==> config.mk <==
export PLATFORM = ihp-sg13g2
export DESIGN_NAME = pe_load_ctrl
export DESIGN_NICKNAME = d
export VERILOG_FILES = /design/src/rtl/pe_load_ctrl.sv
export SDC_FILE = /design/constraint.sdc
export NUM_CORES = 1
export LEC_CHECK = 0
export ABC_AREA = 1
export BUFFER_PORTS_ARGS = -buffer_cell sg13g2_buf_2
export CAP_MARGIN = 5
export CORE_UTILIZATION = 30
export DETAILED_ROUTE_END_ITERATION = 10
export SYNTH_ARGS = -nofsm -noshare
export SYNTH_HDL_FRONTEND = slang
export SYNTH_SLANG_ARGS = --single-unit
==> constraint.sdc <==
create_clock -name clk -period 2.4 [get_ports clk]
set_input_delay 0.24 -clock clk [delete_from_list [all_inputs] [get_ports clk]]
set_output_delay 0.24 -clock clk [all_outputs]
set_load 0.1 [all_outputs]
==> src/rtl/pe_load_ctrl.sv <==
// PE load controller: streams weight then fmap words from a buffer
// into a PE array, then waits for MAC completion and drains psums.
module pe_load_ctrl #(
  parameter int DATA_WIDTH = 16,
  parameter int ADDR_WIDTH = 8,
  parameter int LEN_WIDTH  = 8
) (
  input  logic                  clk,
  input  logic                  rst,
  input  logic                  start,
  input  logic                  full_col,
  input  logic [ADDR_WIDTH-1:0] w_base,
  input  logic [ADDR_WIDTH-1:0] f_base,
  input  logic [LEN_WIDTH-1:0]  w_len,
  input  logic [LEN_WIDTH-1:0]  f_len,
  output logic                  buf_rd_en,
  output logic [ADDR_WIDTH-1:0] buf_rd_addr,
  input  logic [DATA_WIDTH-1:0] buf_rd_data,
  output logic                  start_config,
  output logic                  start_weight_load,
  output logic                  start_feature_load,
  output logic                  psum_out_start,
  output logic                  load_full_cloumn,
  output logic [DATA_WIDTH-1:0] weight_in,
  output logic [DATA_WIDTH-1:0] feature_in,
  output logic                  weight_in_en,
  output logic                  feature_in_en,
  input  logic                  fifo_full_filter,
  input  logic                  fifo_full_fmap,
  input  logic                  mac_finish,
  output logic                  busy,
  output logic                  done
);

  typedef enum logic [3:0] {
    S_IDLE,
    S_CFG,
    S_WSTART,
    S_WLOAD,
    S_FSTART,
    S_FLOAD,
    S_WAITMAC,
    S_PSUM,
    S_DONE
  } state_t;

  state_t state, state_nx;

  logic [ADDR_WIDTH-1:0] w_base_q;
  logic [ADDR_WIDTH-1:0] f_base_q;
  logic [LEN_WIDTH-1:0]  w_len_q;
  logic [LEN_WIDTH-1:0]  f_len_q;
  logic [LEN_WIDTH-1:0]  cnt;
  logic                  full_q;
  logic                  pend;

  logic                  in_w;
  logic                  in_f;
  logic [ADDR_WIDTH-1:0] base_sel;
  logic [LEN_WIDTH-1:0]  len_sel;
  logic                  ff_sel;
  logic                  rd_go;
  logic                  load_end;

  // Both load states share one counter/read path, muxed by phase
  always_comb begin
    in_w     = (state == S_WLOAD);
    in_f     = (state == S_FLOAD);
    base_sel = in_f ? f_base_q : w_base_q;
    len_sel  = in_f ? f_len_q : w_len_q;
    ff_sel   = in_f ? fifo_full_fmap
                    : fifo_full_filter;
    rd_go    = (in_w | in_f) && (cnt < len_sel)
               && !pend && !ff_sel;
    load_end = (cnt == len_sel) && !pend;
  end

  always_ff @(posedge clk or posedge rst) begin
    if (rst) begin
      state    <= S_IDLE;
      cnt      <= '0;
      pend     <= 1'b0;
      w_base_q <= '0;
      f_base_q <= '0;
      w_len_q  <= '0;
      f_len_q  <= '0;
      full_q   <= 1'b0;
    end else begin
      state <= state_nx;
      if (state == S_IDLE && start) begin
        w_base_q <= w_base;
        f_base_q <= f_base;
        w_len_q  <= w_len;
        f_len_q  <= f_len;
        full_q   <= full_col;
      end
      if (state == S_WSTART ||
          state == S_FSTART) begin
        cnt  <= '0;
        pend <= 1'b0;
      end else if (rd_go) begin
        cnt  <= cnt + LEN_WIDTH'(1);
        pend <= 1'b1;
      end else begin
        pend <= 1'b0;
      end
    end
  end

  always_comb begin
    state_nx = state;
    unique case (state)
      S_IDLE:    if (start) state_nx = S_CFG;
      S_CFG:     state_nx = S_WSTART;
      S_WSTART:  state_nx = S_WLOAD;
      S_WLOAD:   if (load_end) state_nx = S_FSTART;
      S_FSTART:  state_nx = S_FLOAD;
      S_FLOAD:   if (load_end) state_nx = S_WAITMAC;
      S_WAITMAC: if (mac_finish) state_nx = S_PSUM;
      S_PSUM:    state_nx = S_DONE;
      S_DONE:    state_nx = S_IDLE;
      default:   state_nx = S_IDLE;
    endcase
  end

  // Data is only presented in the cycle after its read
  always_comb begin
    busy               = (state != S_IDLE);
    start_config       = (state == S_CFG);
    start_weight_load  = (state == S_WSTART);
    start_feature_load = (state == S_FSTART);
    psum_out_start     = (state == S_PSUM);
    done               = (state == S_DONE);
    load_full_cloumn   = busy & full_q;
    buf_rd_en          = rd_go;
    buf_rd_addr        = '0;
    if (rd_go)
      buf_rd_addr = base_sel + ADDR_WIDTH'(cnt);
    weight_in_en  = in_w & pend;
    feature_in_en = in_f & pend;
    weight_in     = weight_in_en ? buf_rd_data : '0;
    feature_in    = feature_in_en ? buf_rd_data : '0;
  end

endmodule

==> ihp-sg13g2_excerpts/config.mk <==
# From ihp-sg13g2/config.mk (excerpt)
# The design's config.mk overrides what is set with ?=.
export DONT_USE_CELLS += \
sg13g2_lgcp_1 \
sg13g2_sighold \
sg13g2_slgcp_1 \
sg13g2_dfrbp_2
export CORE_MARGIN ?= 17.5
export PLACE_DENSITY ?= 0.65
export MIN_ROUTING_LAYER    ?= Metal2
export MAX_ROUTING_LAYER    ?= Metal5
==> ihp-sg13g2_excerpts/tech.lef <==
# From ihp-sg13g2/lef/sg13g2_tech.lef (excerpt)
LAYER Metal1
  TYPE ROUTING ;
  DIRECTION HORIZONTAL ;
  PITCH 0.42 ;
  WIDTH 0.16 ;
END Metal1
LAYER Metal2
  TYPE ROUTING ;
  DIRECTION VERTICAL ;
  PITCH 0.48 ;
  WIDTH 0.20 ;
END Metal2
LAYER Metal3
  TYPE ROUTING ;
  DIRECTION HORIZONTAL ;
  PITCH 0.42 ;
  WIDTH 0.20 ;
END Metal3
LAYER Metal4
  TYPE ROUTING ;
  DIRECTION VERTICAL ;
  PITCH 0.48 ;
  WIDTH 0.20 ;
END Metal4
LAYER Metal5
  TYPE ROUTING ;
  DIRECTION HORIZONTAL ;
  PITCH 0.42 ;
  WIDTH 0.20 ;
END Metal5
# From ihp-sg13g2/lef/sg13g2_stdcell.lef (excerpt)
SITE CoreSite
  CLASS CORE ;
  SIZE 0.48 BY 3.78 ;
END CoreSite
==> ihp-sg13g2_excerpts/setRC.tcl <==
# From ihp-sg13g2/setRC.tcl (excerpt)
# Resistance in kohm and capacitance in pF, per um of wire. Final timing uses extracted values instead.
set_layer_rc -layer Metal2 -resistance 2.53519E-03 -capacitance 1.69121E-04
set_layer_rc -layer Metal3 -resistance 1.54329E-03 -capacitance 1.82832E-04
set_layer_rc -layer Metal4 -resistance 6.31424E-04 -capacitance 1.66454E-04
set_layer_rc -layer Metal5 -resistance 6.84051E-04 -capacitance 8.57431E-05
set_wire_rc -signal -resistance 2.07259E-03 -capacitance 1.73072E-04
set_wire_rc -clock -resistance 2.48603E-03 -capacitance 1.44812E-04
==> ihp-sg13g2_excerpts/cells.lib <==
/* Parts of the Liberty data used for synthesis and timing (excerpt, values as in the source).
   Cells: for some kinds of gate, the type with the most instances after synthesis (run 1). Some
   cells of the worst setup path after layout (run 1) are included. Delay tables are given for some
   arcs of that path. Everything else is left out. */
/* ihp-sg13g2/lib/sg13g2_stdcell_typ_1p20V_25C.lib */
library (sg13g2_stdcell_typ_1p20V_25C) {
  delay_model : table_lookup;
  capacitive_load_unit (1,pf);
  leakage_power_unit : "1pW";
  time_unit : "1ns";
  voltage_unit : "1V";
  input_threshold_pct_fall : 50;
  input_threshold_pct_rise : 50;
  nom_temperature : 25;
  nom_voltage : 1.2;
  output_threshold_pct_fall : 50;
  output_threshold_pct_rise : 50;
  slew_lower_threshold_pct_fall : 20;
  slew_lower_threshold_pct_rise : 20;
  slew_upper_threshold_pct_fall : 80;
  slew_upper_threshold_pct_rise : 80;
  operating_conditions (sg13g2_stdcell_typ_1p20V_25C) {
    process : 1;
    temperature : 25;
    voltage : 1.2;
  }
  lu_table_template (TIMING_DELAY_7x7ds1) {
    variable_1 : input_net_transition;
    variable_2 : total_output_net_capacitance;
  }
  cell (sg13g2_dfrbpq_1) {
    area : 48.9888;
    cell_leakage_power : 510.516;
    pin (Q) {
      direction : "output";
      function : "IQ";
      max_capacitance : 0.3;
    }
    pin (CLK) {
      direction : "input";
      capacitance : 0.00276968;
      rise_capacitance : 0.00296935;
      fall_capacitance : 0.00253673;
    }
    pin (D) {
      direction : "input";
      capacitance : 0.00141962;
      rise_capacitance : 0.00140953;
      fall_capacitance : 0.00142972;
    }
    pin (RESET_B) {
      direction : "input";
      capacitance : 0.00508666;
      rise_capacitance : 0.00509659;
      fall_capacitance : 0.00507838;
    }
    ff (IQ,IQN) {
      clear : "RESET_B'";
      clocked_on : "CLK";
      next_state : "D";
    }
  }
  cell (sg13g2_inv_1) {
    area : 5.4432;
    cell_leakage_power : 63.0032;
    pin (Y) {
      direction : "output";
      function : "!(A)";
      max_capacitance : 0.3;
    }
    pin (A) {
      direction : "input";
      capacitance : 0.00286745;
      rise_capacitance : 0.0029192;
      fall_capacitance : 0.00281571;
    }
  }
  cell (sg13g2_nand2_1) {
    area : 7.2576;
    cell_leakage_power : 81.2456;
    pin (Y) {
      direction : "output";
      function : "!(A*B)";
      max_capacitance : 0.3;
    }
    pin (A) {
      direction : "input";
      capacitance : 0.00288593;
      rise_capacitance : 0.00292764;
      fall_capacitance : 0.00284422;
    }
    pin (B) {
      direction : "input";
      capacitance : 0.00297812;
      rise_capacitance : 0.00309603;
      fall_capacitance : 0.0028602;
    }
  }
  cell (sg13g2_nand2_2) {
    area : 10.8864;
    pin (Y) {
      direction : "output";
      function : "!(A*B)";
      max_capacitance : 0.6;
      timing () {
        related_pin : "B";
        timing_sense : negative_unate;
        timing_type : combinational;
        cell_fall (TIMING_DELAY_7x7ds1) {
          index_1 ("0.0186, 0.0966, 0.174, 0.3294, 0.6408, 1.263, 2.5074");
          index_2 ("0.001, 0.0468, 0.078, 0.1296, 0.216, 0.36, 0.6");
          values ( \
            "0.0335398, 0.133185, 0.199677, 0.309473, 0.493418, 0.799786, 1.31017", \
            "0.0573555, 0.170153, 0.237361, 0.347459, 0.53152, 0.838136, 1.34871", \
            "0.0707263, 0.201703, 0.271956, 0.383336, 0.567648, 0.874229, 1.38559", \
            "0.0874377, 0.253501, 0.332187, 0.450887, 0.638709, 0.946017, 1.45676", \
            "0.109149, 0.33448, 0.431088, 0.567201, 0.771483, 1.08904, 1.60204", \
            "0.141235, 0.454795, 0.580609, 0.752435, 0.993675, 1.34648, 1.8855", \
            "0.190172, 0.620193, 0.797667, 1.02807, 1.33693, 1.76615, 2.37824" \
          );
        }
      }
    }
    pin (A) {
      direction : "input";
      capacitance : 0.00559162;
      rise_capacitance : 0.00568422;
      fall_capacitance : 0.00549903;
    }
    pin (B) {
      direction : "input";
      capacitance : 0.00571313;
      rise_capacitance : 0.00595231;
      fall_capacitance : 0.00547395;
    }
  }
  cell (sg13g2_nor2_1) {
    area : 7.2576;
    cell_leakage_power : 82.9235;
    pin (Y) {
      direction : "output";
      function : "!(A+B)";
      max_capacitance : 0.3;
    }
    pin (A) {
      direction : "input";
      capacitance : 0.00304068;
      rise_capacitance : 0.00301218;
      fall_capacitance : 0.00306918;
    }
    pin (B) {
      direction : "input";
      capacitance : 0.00291906;
      rise_capacitance : 0.00299277;
      fall_capacitance : 0.00284534;
    }
  }
  cell (sg13g2_nor3_2) {
    area : 16.3296;
    pin (Y) {
      direction : "output";
      function : "!(A+B+C)";
      max_capacitance : 0.6;
      timing () {
        related_pin : "C";
        timing_sense : negative_unate;
        timing_type : combinational;
        cell_rise (TIMING_DELAY_7x7ds1) {
          index_1 ("0.0186, 0.0966, 0.174, 0.3294, 0.6408, 1.263, 2.5074");
          index_2 ("0.001, 0.0468, 0.078, 0.1296, 0.216, 0.36, 0.6");
          values ( \
            "0.0462979, 0.253526, 0.390759, 0.617562, 0.997037, 1.62928, 2.68308", \
            "0.0695274, 0.282839, 0.420789, 0.648393, 1.02916, 1.66096, 2.71514", \
            "0.0837911, 0.313448, 0.451341, 0.678827, 1.05892, 1.69223, 2.74592", \
            "0.103388, 0.372808, 0.514885, 0.74282, 1.1224, 1.75539, 2.80949", \
            "0.131708, 0.469908, 0.631673, 0.872589, 1.25616, 1.88833, 2.94145", \
            "0.171893, 0.606864, 0.806901, 1.08925, 1.50625, 2.1514, 3.20189", \
            "0.229713, 0.794729, 1.05377, 1.40776, 1.91268, 2.63493, 3.73142" \
          );
        }
      }
    }
    pin (A) {
      direction : "input";
      capacitance : 0.00575969;
      rise_capacitance : 0.00569391;
      fall_capacitance : 0.00582547;
    }
    pin (B) {
      direction : "input";
      capacitance : 0.0057518;
      rise_capacitance : 0.00575015;
      fall_capacitance : 0.00575344;
    }
    pin (C) {
      direction : "input";
      capacitance : 0.00557185;
      rise_capacitance : 0.00574315;
      fall_capacitance : 0.00540054;
    }
  }
}
Use of the excerpt's cells after synthesis (run 1)
cells by type
  cell type                      count  total area (um2)
  nor2_1                         66     479.0
  inv_1                          55     299.4
  nand2_1                        54     391.9
  dfrbpq_1                       46     2253.5
  nand2_2                        7      76.2
  nor3_2                         6      98.0
  types not in the excerpt (23)  144    1696.5
  all cells                      378    5294.4

Slew, load and delay along the final worst setup path (run 1)
Loads are pin plus wire capacitance. Wire resistance can move a delay away from a plain table lookup.

start of the path
  path type = register -> output
  clock arrival at the launching flip-flop = 0.2271 ns

arc by arc
  cell type  pins      edge in and out  input wire delay (ns)  input transition (ns)  fanout  load capacitance (pF)  cell delay (ns)  arrival at the output (ns)
  dfrbpq_2   CLK to Q  rise to rise     0.0000                 0.0459                 3       0.0158                 0.2038           0.4309
  inv_2      A to Y    rise to fall     0.0001                 0.0450                 2       0.0115                 0.0377           0.4687
  nor2_2     A to Y    fall to rise     0.0001                 0.0272                 4       0.0196                 0.0979           0.5667
  nand2_2    B to Y    rise to fall     0.0002                 0.1000                 8       0.0423                 0.1601           0.7270
  buf_8      A to X    fall to fall     0.0005                 0.1478                 8       0.0284                 0.1266           0.8541
  o21ai_1    A2 to Y   fall to rise     0.0001                 0.0305                 2       0.0102                 0.1278           0.9820
  xnor2_1    B to Y    rise to rise     0.0001                 0.1313                 1       0.0037                 0.1181           1.1001
  nor2_1     A to Y    rise to fall     0.0000                 0.0775                 2       0.0087                 0.0679           1.1681
  nand2_1    B to Y    fall to rise     0.0001                 0.0465                 1       0.0066                 0.0530           1.2212
  nand2_1    A to Y    rise to fall     0.0001                 0.0435                 1       0.0049                 0.0546           1.2758
  nand2_1    A to Y    fall to rise     0.0001                 0.0427                 1       0.0065                 0.0465           1.3224
  nand2b_2   B to Y    rise to fall     0.0001                 0.0470                 1       0.0050                 0.0447           1.3672
  nand2b_1   B to Y    fall to rise     0.0000                 0.0326                 1       0.0047                 0.0420           1.4093
  nand2_1    A to Y    rise to fall     0.0000                 0.0352                 1       0.0065                 0.0589           1.4682
  nand2_2    A to Y    fall to rise     0.0001                 0.0504                 5       0.0218                 0.0624           1.5306
  nand2_2    A to Y    rise to fall     0.0003                 0.0667                 4       0.0233                 0.0957           1.6266
  buf_4      A to X    fall to fall     0.0004                 0.0855                 3       0.0197                 0.1075           1.7346
  nor3_2     C to Y    fall to rise     0.0002                 0.0311                 1       0.0202                 0.1370           1.8718
  buf_16     A to X    rise to rise     0.0002                 0.1560                 1       0.1036                 0.1325           2.0045

at the end point
  arrival = 2.0066 ns
  data required time = 2.1600 ns
  path slack = 0.1534 ns

==> results of run 1 <==
[metrics by stage]
step | power (mW) | util (%) | cells
CTS | 3.632 | 38.36 | 510
finish | 3.735 | 39.67 | 522
detailed placement | 3.317 | 37.47 | 499
floorplan | 2.910 | - | 378
global placement | 3.290 | 37.47 | 499
global route | 3.959 | 39.67 | 522
[layout make-up]
class	count	share of cell area, %
clock inverter	2	0.1612
sequential	46	33.44
timing repair buffer	145	22.00
clock buffer	9	1.934
inverter	57	4.727
multi-input combinational	263	37.74
[how the worst max path moves through the flow]
stage / from / end / cells past startpoint
2_1_floorplan: state[0] / feature_in[10] / 10
3_3_place_gp: state[0] / buf_rd_addr[3] / 18
3_5_place_dp: state[0] / buf_rd_addr[3] / 18
4_1_cts: state[0] / buf_rd_addr[0] / 18
5_1_grt: state[2] / buf_rd_addr[1] / 20
6_report: state[2] / buf_rd_addr[4] / 18
[report_power, final]
part           switching (mW)  internal, mW
Combinational            1.14         0.710
Sequential              0.116          1.47
Clock                   0.165         0.140
Total                    1.42          2.32
[sequential cells by signal, indices dropped and copies added (netlist names)]
name,flops
cnt,8
pend,1
w_len_q,8
w_base_q,8
state,4
f_base_q,8
f_len_q,8
full_q,1
[layout by cell type, fill, tap and decap left out, types with 3 or more instances in the layout]
| cell | count |
|---|---|
| nor2_1 | 64 |
| a21oi_1 | 20 |
| nand2_2 | 10 |
| nand3_1 | 17 |
| buf_4 | 12 |
| buf_1 | 31 |
| buf_8 | 7 |
| inv_1 | 56 |
| mux2_1 | 22 |
| buf_2 | 101 |
| o21ai_1 | 20 |
| buf_16 | 3 |
| nand2_1 | 51 |
| nor2_2 | 4 |
| xnor2_1 | 9 |
| dfrbpq_1 | 43 |
| nor3_2 | 6 |
| dfrbpq_2 | 3 |
| nor3_1 | 5 |
| nand2b_1 | 16 |
| nand4_1 | 6 |
[critical path, cell delays in order, from the launching register on]
cell and delay, ps:
dfrbpq_2 200, inv_2 40, nor2_2 100, nand2_2 160
buf_8 130, o21ai_1 130, xnor2_1 120, nor2_1 70
nand2_1 50, nand2_1 50, nand2_1 50, nand2b_2 40
nand2b_1 40, nand2_1 60, nand2_2 60, nand2_2 100
buf_4 110, nor3_2 140, buf_16 130
[logic make-up (layout without fill, tap and decap cells)]
family,after synthesis,after routing
DFF,46,46
muxes,22,22
AOI/OAI and AO/OA,43,43
and+or+nand+nor,187,187
xor gates and xnor gates,11,11
buffers and inverters,69,213
[layer usage]
layer	vias to the layer above	wire length, µm	global-route usage (%)
Metal5	-	0	0
Metal4	0	206	0
Metal3	51	5608	9.438
Metal2	1188	5995	13.00
Metal1	1523	-	-
[timing repair]
item | CTS | global route
pin swaps | 0 | 6
resized for setup | 2 | 24
setup buffers | 0 | 12
endpoints found under the setup margin | 2 | 9
==> impl_metrics.ini, run 1 <==
[run_status]
outcome = complete, no violations

[yosys]
synth_cell_types = 29
synthMuxAreaShare_pct = 7.539
synth_compound_area_share_pct = 7.642
syn_nets = 433
yosysWarnings = 1
synth_top_area_share_pct = 42.56
ys_seq_elements = 46
syn_area_per_cell_um2 = 14.01
synth_xor_area_share_pct = 3.016
synth_area_um2 = 5294
yosysMostFrequentCell = nor2_1
seq_area_frac_synth_pct = 42.56
synth_common_cells = nor2_1 (66), inv_1 (55), nand2_1 (54)
syn_inst = 378
yosys.area_share.simple_pct = 29.54
synth_comb_area_leader = simple AND/OR/NAND/NOR gates
synth_ff_type = dfrbpq_1
synthTopCellsByArea = dfrbpq_1 (43%), nor2_1 (9.0%), mux2_1 (7.5%), nand2_1 (7.4%), inv_1 (5.7%)
yosys.area.top_type = dfrbpq_1

[floorplanning]
fp.dieW_um = 167.8
io_pins = 105
die_area_um2 = 28170
rows = 34
nWellTaps = 0
core_um2 = 17030
initial_core_util_pct = 31.10
die_h_um = 167.8

[setup_path]
worstPathArrival_ps = 2010
crit_required_ps = 2160
critPathKind = flip-flop to output port
crit-reg2reg-launch = state[2]
path_max_fanout = 8
reg2reg_slack_ps = 480
cp-start-kind = flip-flop
reg2reg_depth = 18
endpoint_kind = output port
worstReg2RegEnd = cnt[6]

[clocking]
cts_buffers = 9
clk-insertion-delay-late_ps = 230
root_buffer = buf_4
htreeDepth = 3
cts.clk_slew.worst_paths_ps = 50
cts_tree = built
holdBufCountCts = 0
cts.sinks = 46
clock_path_buffers = 2

[sta]
hold_viol_final = 0
min_period_ps = 2247
maxSlewViolCount = 0
finalSetupViolCount = 0
finalSetupTns_ps = 0
clock_skew_ps = 4.147
holdWs_ps = 189.5
fmax_ghz = 0.4451
fin_ws_ps = 153.4
max_slew_margin_pct = 83.67
period_share_pct = 93.61
drv_fanout = 0
tightest_slew_ps = 409.4

[detailed_routing]
avgViaCountPerCell = 5.291
wirelength_mm = 11.81
drc = 0
drtPass1Iterations = 4
first_iter_violations = 157
ant_nets = 0
vias = 2762
wl_per_cell_um = 22.63

[cells_and_area]
nNetsFinal = 577
drive_gt1_share_pct = 29.12
multiInputGateArea_um2 = 2549
n_antenna_cell = 0
seqCellArea_um2 = 2259
area_delta_synth_final_pct = 27.59
n_fill_cell = 1102
final_cell_area_um2 = 6755

[run]
cap_violations = 0

[hold_path]
min_path_type = primary input to flip-flop
whs_endpoint = w_base_q[7]
min_path_cells = 3
min_from = w_base[7]

[place]
dpl-instance-area_um2 = 6379
portBuffers = 104
gp_congestion = 0.5291
dp.final_hpwl_mm = 9.959
dpl_worst_slack_ps = 259.0

[power]
p_leak_nw = 679.9
power_density_nw_per_um2 = 552.9
irDropWorstVdd_v = 0.007516

[global_route]
grt-ovfl-total = 0
grt_max_degree = 9
antenna_found_initial = 0
grt_pass1_vias = 2681
grt_usage_pct = 5.521
grt_first_pass_wirelength_mm = 17.49
No activity file was read; power rests on OpenSTA's default activity.
==> inputs of run 2 (changes only) <==
--- a/config.mk
+++ b/config.mk
@@ -8,8 +8,10 @@
 export ABC_AREA = 1
 export BUFFER_PORTS_ARGS = -buffer_cell sg13g2_buf_2
 export CAP_MARGIN = 5
+export CORE_MARGIN = 20
 export CORE_UTILIZATION = 30
 export DETAILED_ROUTE_END_ITERATION = 10
+export SETUP_SLACK_MARGIN = 0.15
 export SYNTH_ARGS = -nofsm -noshare
 export SYNTH_HDL_FRONTEND = slang
 export SYNTH_SLANG_ARGS = --single-unit
==> impl_metrics.ini, run 2 (synthesized netlist as in run 1, its figures left out) <==
[run_status]
outcome = complete, no violations

[detailed_routing]
ant_nets = 0
vias = 2868
first_iter_violations = 160
drtPass1Iterations = 4
drc = 0
wirelength_mm = 12.62
avgViaCountPerCell = 5.321
wl_per_cell_um = 23.41

[global_route]
grt-ovfl-total = 0
grt_pass1_vias = 2845
antenna_found_initial = 0
grt_max_degree = 9
grt_usage_pct = 5.436
grt_first_pass_wirelength_mm = 18.60

[clocking]
cts.sinks = 46
cts_buffers = 9
cts.clk_slew.worst_paths_ps = 50
cts_tree = built
clock_path_buffers = 2
holdBufCountCts = 0
root_buffer = buf_4
htreeDepth = 3
clk-insertion-delay-late_ps = 230

[floorplanning]
io_pins = 105
nWellTaps = 0
rows = 34
initial_core_util_pct = 31.10
fp.dieW_um = 172.8
die_h_um = 172.8
core_um2 = 17030
die_area_um2 = 29880

[setup_path]
crit_end = buf_rd_addr[4]
cp_cell_sequence = inv_4 > nor2_2 > nand2_2 > buf_1 > buf_2 > o21ai_1 > buf_1 > nor2_1 > a21oi_1 > nand2_2 > nand2_2 > nand2b_2 > nand2b_1 > nand2_1 > nand2_2 > nand2_2 > buf_4 > nor3_2 > buf_16
endpoint_kind = output port
reg2reg_slack_ps = 590
slowest_stage = dfrbpq_2
crit_required_ps = 2160
worstPathArrival_ps = 2010
cp-start-kind = flip-flop
startpoint = state[0]
path_max_fanout = 5
cpPeakStageDelay_ps = 210
critPathKind = flip-flop to output port
worstReg2RegEnd = cnt[4]
crit-reg2reg-launch = state[0]
path_common_cell = nand2_2
reg2reg_depth = 20

[power]
power_density_nw_per_um2 = 549.8
p_leak_nw = 663.9
irDropWorstVdd_v = 0.005726

[cells_and_area]
multiInputGateArea_um2 = 2656
final_core_util_pct = 42.04
area_delta_synth_final_pct = 35.20
nNetsFinal = 594
final_common_cell = buf_2
n_fill_cell = 1069
layout_common_cells = buf_2 (100), inv_1 (56), buf_1 (46)
final_cell_area_um2 = 7158
n_antenna_cell = 0
drive_gt1_share_pct = 33.95
seqCellArea_um2 = 2259

[hold_path]
min_path_cells = 3
min_path_type = primary input to flip-flop

[sta]
clock_skew_ps = 6.257
min_period_ps = 2248
fin_ws_ps = 151.7
drv_fanout = 0
maxSlewViolCount = 0
fmax_ghz = 0.4448
hold_viol_final = 0
tightest_slew_ps = 431.4
finalSetupViolCount = 0
period_share_pct = 93.68
rsz0062_at_grt = yes
max_slew_margin_pct = 82.80

[place]
dpl_worst_slack_ps = 254.3
portBuffers = 104
dpl-instance-area_um2 = 6626
dp.final_hpwl_mm = 10.11
gp_congestion = 0.6126

[run]
cap_violations = 0
==> run 2: changes by cell type in the layout (fill, tap and decap cells not counted), sizes merged <==
cell | before | now
buf | 154 | 171
==> run 2: worst min-delay path by stage <==
stage                            from          end  slack, ps
after global routing         w_len[7]   w_len_q[7]        170
after global placement    w_base_q[4]  w_base_q[4]        280
after floorplan                full_q       full_q        270
after detailed placement   f_len_q[5]   f_len_q[5]        290
final                       f_base[1]  f_base_q[1]        190
after CTS                    full_col       full_q        180
==> run 2: worst max-delay path: cells and delay by family (launching register included) <==
family,cells,cell delay (ps)
AOI/OAI and AO/OA,2,250
buffers and inverters,6,570
and+or+nand+nor,11,740
DFF,1,210
==> run 2: final cells by class <==
type | count | share of cell area, %
flip-flops and latches | 46 | 31.56
clock inverters | 2 | 0.1521
multi-input cells | 263 | 37.11
clock buffers | 9 | 1.825
inverters | 57 | 4.563
repair buffers | 162 | 24.79
==> run 2: timing repair <==
item	CTS	global route
resized for setup	10	28
setup buffers	6	23
pin swaps	6	17
setup endpoints to repair	9	9
==> run 2: power breakdown <==
part | internal (mW) | switching, mW | total (mW)
registers | 1.47 | 0.118 | 1.58
logic | 0.839 | 1.21 | 2.05
clock network | 0.140 | 0.162 | 0.303
==> run 2: layer usage <==
layer,part of all wire [%],routed length (µm),global-route usage [%],up-vias
Metal2,51,6385,12.34,1257
Metal4,2.0,249,0,0
Metal3,47,5985,9.672,52
Metal1,-,-,-,1559
Metal5,0,0,0,-
==> run 2: per-stage QoR <==
| step | hold slack, ps | instances | total power [mW] | setup TNS, ps |
|---|---|---|---|---|
| 2_1_floorplan | 268.9 | 378 | 2.916 | 0 |
| 3_3_place_gp | 283.7 | 499 | 3.404 | 0 |
| 3_5_place_dp | 289.1 | 499 | 3.434 | 0 |
| 4_1_cts | 177.4 | 516 | 3.782 | 0 |
| 5_1_grt | 170.9 | 539 | 4.137 | -11.31 |
| 6_report | 188.9 | 539 | 3.935 | 0 |
